## src/rtl/cmp_pkg.sv

```systemverilog
`default_nettype none
// ============================================================================
// Module   : cmp_pkg
// Purpose  : Shared state encoding and width helpers for cmp_search_ctrl.
// Revision : 1.0
// ============================================================================
package cmp_pkg;

    typedef enum logic [1:0] {
        IDLE   = 2'd0,
        PROBE  = 2'd1,
        SAMPLE = 2'd2,
        DONE   = 2'd3
    } state_t;

    // Counter must hold WIDTH+1 probes, the longest consistent search.
    function automatic int iter_cnt_width(input int width);
        return $clog2(width + 2);
    endfunction

endpackage
`default_nettype wire

```

## src/rtl/cmp_flag_check.sv

```systemverilog
`default_nettype none
// ============================================================================
// Module   : cmp_flag_check
// Purpose  : Validates comparator flags (exactly one high) and decodes them.
// Revision : 1.0
// ============================================================================
module cmp_flag_check (
    input  logic a_gra_b,
    input  logic a_less_b,
    input  logic a_equ_b,
    output logic legal,
    output logic gt,
    output logic lt,
    output logic eq
);

    // Three-way XOR is high for one or three set flags; exclude the latter.
    assign legal = (a_gra_b ^ a_less_b ^ a_equ_b) & ~(a_gra_b & a_less_b & a_equ_b);
    assign gt    = legal & a_gra_b;
    assign lt    = legal & a_less_b;
    assign eq    = legal & a_equ_b;

endmodule
`default_nettype wire

```

## src/rtl/cmp_search_ctrl.sv

```systemverilog
`default_nettype none
// ============================================================================
// Module   : cmp_search_ctrl
// Purpose  : Binary-search controller driving the probe side of a magnitude
//            comparator. Optional iteration counter: CMP_SEARCH_ITER_CNT_EN.
// Revision : 1.0
// ============================================================================
module cmp_search_ctrl
    import cmp_pkg::*;
#(
    parameter int WIDTH = 4
`ifdef CMP_SEARCH_ITER_CNT_EN
    ,
    localparam int ITER_W = iter_cnt_width(WIDTH)
`endif
) (
    input  logic             clk,
    input  logic             rst,
    input  logic             start,
    input  logic             a_gra_b,
    input  logic             a_less_b,
    input  logic             a_equ_b,
    output logic [WIDTH-1:0] probe,
    output logic             busy,
    output logic             done,
    output logic             found,
    output logic             err,
    output logic [WIDTH-1:0] result
`ifdef CMP_SEARCH_ITER_CNT_EN
    ,
    output logic [ITER_W-1:0] iters
`endif
);

    // Bounds carry one extra bit so probe+1 at the top of the range cannot wrap.
    localparam int              BW    = WIDTH + 1;
    localparam logic [BW-1:0]   C_MAX = {1'b0, {WIDTH{1'b1}}};

    state_t           r_state, w_state_nxt;
    logic [BW-1:0]    r_lo, w_lo_nxt;
    logic [BW-1:0]    r_hi, w_hi_nxt;
    logic [WIDTH-1:0] r_probe, w_probe_nxt;
    logic [WIDTH-1:0] r_result, w_result_nxt;
    logic             r_found, w_found_nxt;
    logic             r_err, w_err_nxt;

    logic [BW-1:0]    w_sum;
    logic [BW-1:0]    w_probe_ext;
    logic [BW-1:0]    w_probe_inc;
    logic [BW-1:0]    w_probe_dec;
    logic             w_legal, w_gt, w_lt, w_eq;

`ifdef CMP_SEARCH_ITER_CNT_EN
    logic [ITER_W-1:0] r_iter, w_iter_nxt;
`endif

    cmp_flag_check u_flag_check (
        .a_gra_b  (a_gra_b),
        .a_less_b (a_less_b),
        .a_equ_b  (a_equ_b),
        .legal    (w_legal),
        .gt       (w_gt),
        .lt       (w_lt),
        .eq       (w_eq)
    );

    assign w_sum       = r_lo + r_hi;
    assign w_probe_ext = {1'b0, r_probe};
    assign w_probe_inc = w_probe_ext + BW'(1);
    assign w_probe_dec = w_probe_ext - BW'(1);

    always_comb begin
        w_state_nxt  = r_state;
        w_lo_nxt     = r_lo;
        w_hi_nxt     = r_hi;
        w_probe_nxt  = r_probe;
        w_result_nxt = r_result;
        w_found_nxt  = r_found;
        w_err_nxt    = r_err;
`ifdef CMP_SEARCH_ITER_CNT_EN
        w_iter_nxt   = r_iter;
`endif
        case (r_state)
            IDLE: begin
                if (start) begin
                    w_lo_nxt    = '0;
                    w_hi_nxt    = C_MAX;
                    w_found_nxt = 1'b0;
                    w_err_nxt   = 1'b0;
                    w_state_nxt = PROBE;
`ifdef CMP_SEARCH_ITER_CNT_EN
                    w_iter_nxt  = '0;
`endif
                end
            end
            PROBE: begin
                w_probe_nxt = w_sum[WIDTH:1];
                w_state_nxt = SAMPLE;
            end
            SAMPLE: begin
`ifdef CMP_SEARCH_ITER_CNT_EN
                w_iter_nxt = r_iter + ITER_W'(1);
`endif
                if (!w_legal) begin
                    w_err_nxt   = 1'b1;
                    w_found_nxt = 1'b0;
                    w_state_nxt = DONE;
                end else if (w_eq) begin
                    w_result_nxt = r_probe;
                    w_found_nxt  = 1'b1;
                    w_state_nxt  = DONE;
                end else if (w_gt) begin
                    w_lo_nxt    = w_probe_inc;
                    w_found_nxt = 1'b0;
                    w_state_nxt = (w_probe_inc > r_hi) ? DONE : PROBE;
                end else if (w_lt) begin
                    w_found_nxt = 1'b0;
                    if (w_probe_ext == r_lo) begin
                        w_state_nxt = DONE;
                    end else begin
                        w_hi_nxt    = w_probe_dec;
                        w_state_nxt = PROBE;
                    end
                end
            end
            DONE: begin
                w_state_nxt = IDLE;
            end
            default: begin
                w_state_nxt = IDLE;
            end
        endcase
    end

    always_ff @(posedge clk) begin
        if (rst) begin
            r_state  <= IDLE;
            r_lo     <= '0;
            r_hi     <= '0;
            r_probe  <= '0;
            r_result <= '0;
            r_found  <= 1'b0;
            r_err    <= 1'b0;
        end else begin
            r_state  <= w_state_nxt;
            r_lo     <= w_lo_nxt;
            r_hi     <= w_hi_nxt;
            r_probe  <= w_probe_nxt;
            r_result <= w_result_nxt;
            r_found  <= w_found_nxt;
            r_err    <= w_err_nxt;
        end
    end

`ifdef CMP_SEARCH_ITER_CNT_EN
    always_ff @(posedge clk) begin
        if (rst) begin
            r_iter <= '0;
        end else begin
            r_iter <= w_iter_nxt;
        end
    end

    assign iters = r_iter;
`endif

    assign probe  = r_probe;
    assign result = r_result;
    assign found  = r_found;
    assign err    = r_err;
    assign busy   = (r_state == PROBE) || (r_state == SAMPLE);
    assign done   = (r_state == DONE);

endmodule
`default_nettype wire

```

## config.mk

```make
export PLATFORM = asap7
export DESIGN_NAME = cmp_search_ctrl
export DESIGN_NICKNAME = d
export VERILOG_FILES = /design/src/rtl/cmp_pkg.sv /design/src/rtl/cmp_flag_check.sv /design/src/rtl/cmp_search_ctrl.sv
export SDC_FILE = /design/constraint.sdc
export NUM_CORES = 1
export LEC_CHECK = 0
export BUFFER_PORTS_ARGS = -buffer_cell BUFx2_ASAP7_75t_R
export CAP_MARGIN = 15
export CELL_PAD_IN_SITES_DETAIL_PLACEMENT = 1
export CELL_PAD_IN_SITES_GLOBAL_PLACEMENT = 1
export CORE_ASPECT_RATIO = 1.75
export CORE_MARGIN = 1
export CORE_UTILIZATION = 30
export CORNER = BC
export CTS_CLUSTER_SIZE = 40
export DETAILED_ROUTE_END_ITERATION = 12
export PLACE_DENSITY = 0.55
export SYNTH_ARGS = -nofsm -noshare
export SYNTH_HDL_FRONTEND = slang
export SYNTH_SLANG_ARGS = --single-unit
```

## constraint.sdc

```tcl
# times in ps, capacitances in fF
create_clock -name clk -period 225 [get_ports clk]
set_input_delay 45 -clock clk [delete_from_list [all_inputs] [get_ports clk]]
set_output_delay 45 -clock clk [all_outputs]
set_load 3 [all_outputs]
```

# [Word-level counts from Yosys, hierarchy flattened]
# Cells that the tools add are included.
[totals] regBits=22 inputBits=6 output_inout_bits=12 word_cells=70
[op_classes] n_addsub=3 n_lt_le_gt_ge=1 eq_ne=13 mux=28 n_bitwise=9 n_reduce_logical=9
[ops] op="two-way mux 5 bit" count=10
[ops] op="case mux 5 bit (2 select lines)" count=2
[ops] op="two-way mux 2 bit" count=7
[ops] op="inequality test 2 bit, second input constant" count=5
[ops] op="AND reduction 3 bit" count=3
[ops] op="case mux 2 bit (4 select lines)" count=1
[ops] op="AND reduction 7 bit" count=1
[ops] op="bitwise AND 1 bit" count=6
[ops] op="two-way mux 1 bit" count=6
[ops] op="inequality test 2 x 1 -> 1 bit, second input constant" count=3
[ops] op="adder 4 x 1 -> 5 bit, second input constant" count=1
[ops] op="adder 5 bit" count=1
[ops] op="== test 4 x 5 -> 1 bit" count=1
[ops] op="greater-than comparator 5 bit" count=1
[ops] op="inequality test 5 bit, second input constant" count=1
[ops] op="AND reduction 5 bit" count=1
[ops] op="subtractor 4 x 1 -> 5 bit, second input constant" count=1
[ops] op="== test 2 bit, second input constant" count=2
[ops] op="case mux 1 bit (2 select lines)" count=2
[ops] op="== test 2 x 1 -> 1 bit, second input constant" count=1
[ops] op="logical NOT 2 bit" count=1
[ops] op="AND reduction 2 bit" count=1
[ops] op="nonzero test 2 bit" count=1
[ops] op="bitwise XOR 1 bit" count=2
[ops] op="other kinds (2)" count=2

# [Logic depth before layout (Yosys ltp)]
# Gate-level depths: netlist (run 1).
[depth] word_depth=10 depth_mapped=8 depth_no_buf=8

# [Cells and area by module]
# A second synthesis (run 1) with hierarchy kept.
[hier_totals] cells_unflattened=166 hier_area_um2=20.908
[by_module_without_submodules] module="cmp_search_ctrl" instances=1 cells_per_inst=158 area_per_inst_um2=20.106 seq_area_each_um2=6.415
[by_module_without_submodules] module="cmp_flag_check" instances=1 cells_per_inst=8 area_per_inst_um2=0.802 seq_area_each_um2=0.000

# [Worst setup path after synthesis (run 1)]
# No wires, ideal clock.
[synth_path] path_type="flip-flop to flip-flop" start="register r_hi[0]" end="register r_probe[3] (netlist: probe[3])" setup_ps=10.1 arrival_time_ps=198.9 required_ps=214.9 slack_ps=16.0 stages_incl_launch_ff=9 n_path_buf=0 synth_period_minus_slack_ps=209.0 path_cell_list="DFFHQNx1 > NOR2x1 > FAx1 > INVx1 > FAx1 > FAx1 > XNOR2x2 > XNOR2x2 > OA211x2"
[synth_between] elab_chain_len=1
[synth_lines] element="start: declaration" line_no="cmp_search_ctrl.sv:41" text="logic [BW-1:0] r_hi, w_hi_nxt;"
[synth_lines] element="start signal: assignment" line_no="cmp_search_ctrl.sv:147" text="r_hi <= w_hi_nxt;"
[synth_lines] element="adder 5 bit" line_no="cmp_search_ctrl.sv:67" text="assign w_sum = r_lo + r_hi;"
[synth_lines] element="end signal: assignment" line_no="cmp_search_ctrl.sv:148" text="r_probe <= w_probe_nxt;"
[synth_lines] element="end: declaration" line_no="cmp_search_ctrl.sv:42" text="logic [WIDTH-1:0] r_probe, w_probe_nxt;"
# Every way passes these cells.
# A chain may end at the register's enable or synchronous reset.

# [Worst setup path in the final report (run 1)]
[layout_path] start="register r_state[0]" end="output port busy"
[layout_between] elab_chain_len=2 word_cells_on_any_way=3 cone_classes="eq/ne: 2; reduce/logical: 1"
[layout_lines] element="start: declaration" line_no="cmp_search_ctrl.sv:39" text="state_t r_state, w_state_nxt;"
[layout_lines] element="start signal: assignment" line_no="cmp_search_ctrl.sv:145" text="r_state <= w_state_nxt;"
[layout_lines] element="== test 2 x 1 -> 1 bit / == test 2 bit (equally long branches)" line_no="cmp_search_ctrl.sv:171" text="assign busy = (r_state == PROBE) || (r_state == SAMPLE);"
[layout_lines] element="logical OR 1 bit *" line_no="cmp_search_ctrl.sv:171"
[layout_lines] element="end: declaration" line_no="cmp_search_ctrl.sv:24" text="output logic busy,"
# Every way passes the cells marked *; elsewhere a longest branch is shown, timed or not.

==> results.ini, run 1 <==
[worst_setup_path]
cp-start-kind = register
endpoint_kind = primary output
cp_max_fo = 7
crit_required_ps = 180
worstSetupPathType = reg2out
cp.arrival_ps = 172

[pwr]
power-per-cell-area_nw_per_um2 = 16080
switching_share = 0.3244
leakagePower_nw = 14.67
internal_power_mw = 0.2510
seqPwrFrac = 0.464
ir_drop_v = 0.002824
combPwrFrac = 0.328
clkPwrFrac = 0.207
power.switching_mw = 0.1206
power_mw = 0.3716

[cts]
clock-sinks = 22
cts_buffer_depth = 2
hold_buffers = 0
clk_pin_slew_ps = 30
post_cts_resized = 0
clockRootBuffer = BUFx2
cts_setup_buffers = 0
clk_latency_ps = 37
cts_max_level = 1
cts_buffers = 3
cts_tree = built

[sta]
report.final.slew_viol_count = 0
period_share = 0.9664
setup_tns_ps = 0
hold_viol = 0
grt_setup_unrepaired = false
fin_crit_ps = 217.4
fmax_mhz = 4599
skew_ps = 3.178
worst_pin_slew_ps = 92.26
setup_viol = 0
slew_headroom = 0.7117

[die]
die_w_um = 8.088
std_cell_rows = 39
core_sq_um = 63.69
die_y_um = 12.65
initial_utilization = 0.3056
die-area_sq_um = 102.3
top_level_ports = 18

[global_route]
grt.total_usage = 0.05567
grt_pass1_vias = 1424
m4_usage = 0.01401
m2_usage = 0.1046
grt_max_degree = 20
grt_pass1_wl_um = 719
grt_most_used_layer = M3
m3_usage = 0.1304
overflow = 0

[min_path]
hold_class = in2reg

[finish]
antenna_cells = 0
multi_input_area_sq_um = 10.86
fin_nets = 186
area_growth_pct = 18.73
seqCellArea_sq_um = 6.415
design_area_sq_um = 23.11
drive_gt1_frac = 0.4318
fillers = 403

[placement]
globalplace.congestion = 0.4962
dp_hpwl_um = 345.2
io_buffers = 17
post_dp_cell_area_sq_um = 22.77

[synth]
synth_nets = 163
synth.distinct_cells = 29
ys_ff_latch = 22
synthTopCellsByArea = DFFHQNx1 (33%), OA211x2 (8.4%), NAND2x1 (7.6%)
yosys_warnings = 1
yosys-top-cells-count = DFFHQNx1 (22), INVx1 (20), NAND2x1 (17)
syn_area_sq_um = 19.46
ys_seq_area_frac = 0.3296
yosysMostFrequentCell = DFFHQNx1
yosysTopAreaCell = DFFHQNx1
async_flop_share = 0
syn_area_per_cell_sq_um = 0.1264
syn_inst = 154
dominantRegCellSynth = DFFHQNx1
synth.top_cell.area_share = 0.3296

[detailed_routing]
wire_per_inst_um = 1.720
drc = 0
drtIter0Drc = 21
first_pass_iters = 2
ant_nets = 0
drt_wl_total_um = 437
vias = 1393
via_per_inst = 5.484

[outcome]
status = finished, final reports clean

[run]
cap_viol_max_count = 0

-- layer usage --
metal  vias to the layer above  routed length (um)
M7                           -                   0
M6                           0                   0
M5                           0                   9
M4                           8                  23
M3                          49                 247
M2                         783                 157
M1                         553                   -
-- power groups by stage --
stage	clock (mW)	sequential (mW)	combinational, mW
detailed placement	0	0.179	0.122
global route	0.0823	0.174	0.128
finish	0.0770	0.173	0.122
floorplan	0	0.175	0.108
CTS	0.0785	0.173	0.123
global placement	0	0.178	0.121
-- per-stage QoR --
step,setup WS (ps),util,instances,hold slack [ps]
final,7.551,0.3629,254,15.12
after global routing,1.304,0.3629,254,14.12
after CTS,7.747,0.3629,254,14.95
after detailed placement,14.52,0.3576,250,49.93
after global placement,14.77,0.3576,250,48.90
after floorplan,15.99,-,154,39.73
-- flip-flops by register name, indices dropped and copies added, names as in the netlist --
name and flops:
r_state 2, found 1, err 1, r_hi 5
result 4, r_lo 5, probe 4
-- path summary, 6_finish.rpt --
path | from | endpoint | slack (ps) | depth (start not counted)
max | r_state[0]$_SDFFE_PP0P_ | busy | 8 | 4
min | rst | r_hi[4]$_SDFFE_PP0P_ | 15 | 2
max reg2reg | r_lo[2]$_SDFFE_PP0P_ | r_hi[4]$_SDFFE_PP0P_ | 16 | 6
min reg2reg | r_hi[2]$_SDFFE_PP0P_ | r_hi[2]$_SDFFE_PP0P_ | 51 | 2
-- kinds of logic (layout without fill, tap and decap cells) --
| kind of cell | Yosys count | count (layout) | synth area share |
|---|---|---|---|
| AOI/OAI and AO/OA | 35 | 35 | 0.2030 |
| xor gates and xnor gates | 9 | 9 | 0.07491 |
| adders and majority gates | 3 | 3 | 0.03146 |
| buffers and inverters | 32 | 54 | 0.1124 |
| DFF | 22 | 22 | 0.3296 |
| and+or+nand+nor | 53 | 53 | 0.2487 |
-- critical path: stages (launching register included) --
cell and delay (ps):
DFFHQNx1 53, BUFx3 25, NAND2x1 24, NAND2x1 12, BUFx2 19
-- placed cells by master, fill, tap and decap left out --
cell type / netlist / final
AO221x1: 1 / 1
OA21x2: 11 / 11
AOI21x1: 3 / 3
AND2x2: 6 / 6
AOI22x1: 1 / 1
INVx1: 20 / 20
AND4x1: 2 / 2
OR3x2: 1 / 1
INVx6: 1 / 1
DFFHQNx1: 22 / 22
AOI221x1: 1 / 1
OR4x1: 3 / 3
AND3x1: 6 / 6
INVx2: 1 / 1
OR4x2: 1 / 1
BUFx3: 0 / 9
INVx3: 2 / 2
BUFx2: 2 / 20
NAND2x1: 17 / 17
OR5x1: 3 / 3
AO21x1: 4 / 4
OR3x1: 6 / 6
FAx1: 3 / 3
XNOR2x1: 1 / 1
BUFx4f: 1 / 1
XNOR2x2: 8 / 8
OR2x2: 1 / 1
NOR2x1: 7 / 7
OA211x2: 14 / 14
-- layout make-up --
cell class                 instances  area share
tap                               78     0.09842
sequential                        22      0.2776
clock buffer                       4     0.01451
multi-input combinational        100      0.4700
timing repair buffer              26     0.08770
inverter                          24     0.05174
(Power assumes the default switching activity.)
==> inputs of run 2 (changes only) <==
- CORE_ASPECT_RATIO: 1.75 -> 1.25
- CTS_BUF_LIST: unset -> BUFx2_ASAP7_75t_R BUFx4_ASAP7_75t_R BUFx8_ASAP7_75t_R
- REMOVE_ABC_BUFFERS: unset -> 1
==> results.ini, run 2 (synthesized netlist as in run 1, its figures left out) <==
[outcome]
status = finished, final reports clean

[finish]
fillers = 388  ; -3.7%
layout_commonest_cell = DFFHQNx1
instances_no_fill = 242  ; -4.7%
drive_gt1_frac = 0.4318  ; unchanged
final_cell_mix = DFFHQNx1 (22), INVx1 (20), BUFx2 (20)
reg_top3 = r_hi: 5 flops, r_lo: 5 flops
area_growth_pct = 17.23
design_area_sq_um = 22.82  ; -1.3%
antenna_cells = 0  ; unchanged
seqCellArea_sq_um = 6.415  ; unchanged
fin_nets = 186  ; unchanged
utilization = 0.3593  ; -0.003591
multi_input_area_sq_um = 10.86  ; unchanged

[detailed_routing]
first_pass_iters = 2  ; unchanged
wire_per_inst_um = 1.707  ; -0.81%
drtIter0Drc = 31  ; +48%
drc = 0  ; unchanged
via_per_inst = 5.818  ; +6.1%
vias = 1408  ; +1.1%
ant_nets = 0  ; unchanged
drt_wl_total_um = 413  ; -5.5%

[placement]
io_buffers = 17  ; unchanged
post_dp_cell_area_sq_um = 22.42  ; -1.5%
dp_hpwl_um = 329.1  ; -4.7%
globalplace.congestion = 0.4883  ; -1.6%
dp_cells = 238  ; -4.8%
pre_cts_ws_ps = 14.01  ; -0.5085 ps

[pwr]
ir_drop_v = 0.003004  ; +6.4%
power-per-cell-area_nw_per_um2 = 16820  ; +4.6%
leakagePower_nw = 14.66  ; about the same
power_mw = 0.3837  ; +3.3%

[die]
std_cell_rows = 33  ; -15%
die_y_um = 11.01  ; -13%
core_sq_um = 63.51  ; -0.27%
die_w_um = 9.204  ; +14%
top_level_ports = 18  ; unchanged
die-area_sq_um = 101.3  ; -1.0%
initial_utilization = 0.3065  ; +0.0008422

[global_route]
m3_usage = 0.1155  ; -0.01487
m4_usage = 0.009152  ; -0.004853
grt_max_degree = 20  ; unchanged
grt.total_usage = 0.05221  ; -0.003466
grt_most_used_layer = M3
m2_usage = 0.1052  ; +0.0006104
overflow = 0  ; unchanged
grt_pass1_wl_um = 665  ; -7.5%
grt_pass1_vias = 1429  ; +0.35%

[cts]
cts_max_level = 1  ; unchanged
clockRootBuffer = BUFx2
post_cts_resized = 0  ; unchanged
clk_latency_ps = 36  ; about the same
cts_buffers = 3  ; unchanged
clk_pin_slew_ps = 30  ; about the same
clock-sinks = 22  ; unchanged
cts_buffer_depth = 2  ; unchanged
hold_buffers = 0  ; unchanged
cts_tree = built
cts_setup_buffers = 0  ; unchanged

[worst_setup_path]
cp-start-kind = register
worstSetupPathType = reg2out
cp.arrival_ps = 167  ; -5 ps
endpoint_kind = primary output
cp_max_fo = 6  ; -1
reg2regPathDepth = 6  ; unchanged
crit_required_ps = 180  ; about the same

[sta]
grt_setup_unrepaired = false
slew_headroom = 0.7068  ; -0.004901
fmax_mhz = 4710  ; +2.4%
skew_ps = 2.439  ; -0.7390 ps
worst_pin_slew_ps = 93.83  ; +1.568 ps
hold_viol = 0  ; unchanged
setup_tns_ps = 0  ; unchanged
period_share = 0.9436  ; -0.02281
setup_viol = 0  ; unchanged
report.final.slew_viol_count = 0  ; unchanged
setup_slack_ps = 12.68  ; +5.131 ps
fin_crit_ps = 212.3  ; -5.131 ps
hold_ws_ps = 15.62  ; +0.4977 ps

[min_path]
hold_depth = 2  ; unchanged
hold_class = in2reg

[run]
cap_viol_max_count = 0  ; unchanged

run 2: worst paths after layout:
kind / start / slack, ps / end
worst max-delay path: r_state[1]$_SDFFE_PP0P_ / 13 / busy
worst min-delay path: rst / 16 / r_hi[4]$_SDFFE_PP0P_
worst max register to register: r_lo[2]$_SDFFE_PP0P_ / 15 / r_hi[4]$_SDFFE_PP0P_
worst min register to register: r_hi[2]$_SDFFE_PP0P_ / 50 / r_hi[2]$_SDFFE_PP0P_
run 2: final cells by class:
type	instances	area share
clock buffers	4	0.01725
inverters	24	0.05240
multi-input cells	100	0.4760
flip-flops and latches	22	0.2812
well taps	66	0.08435
repair buffers	26	0.08882
run 2: power breakdown:
part	internal [mW]	switching, mW
clock	0.0383	0.0494
sequential	0.161	0.0116
combinational	0.0619	0.0615
run 2: worst max-delay path, cell delays in order (launching register included):
cell      delay [ps]
DFFHQNx1          60
INVx3             14
NAND2x1           24
NAND2x1           12
BUFx2             20
run 2: metal layers:
layer / vias to the layer above / share of wire / wire length (um)
M7: - / 0 / 0
M6: 0 / 0 / 0
M5: 0 / 0.044 / 18
M4: 17 / 0.031 / 13
M3: 45 / 0.53 / 219
M2: 793 / 0.39 / 162
M1: 553 / - / -
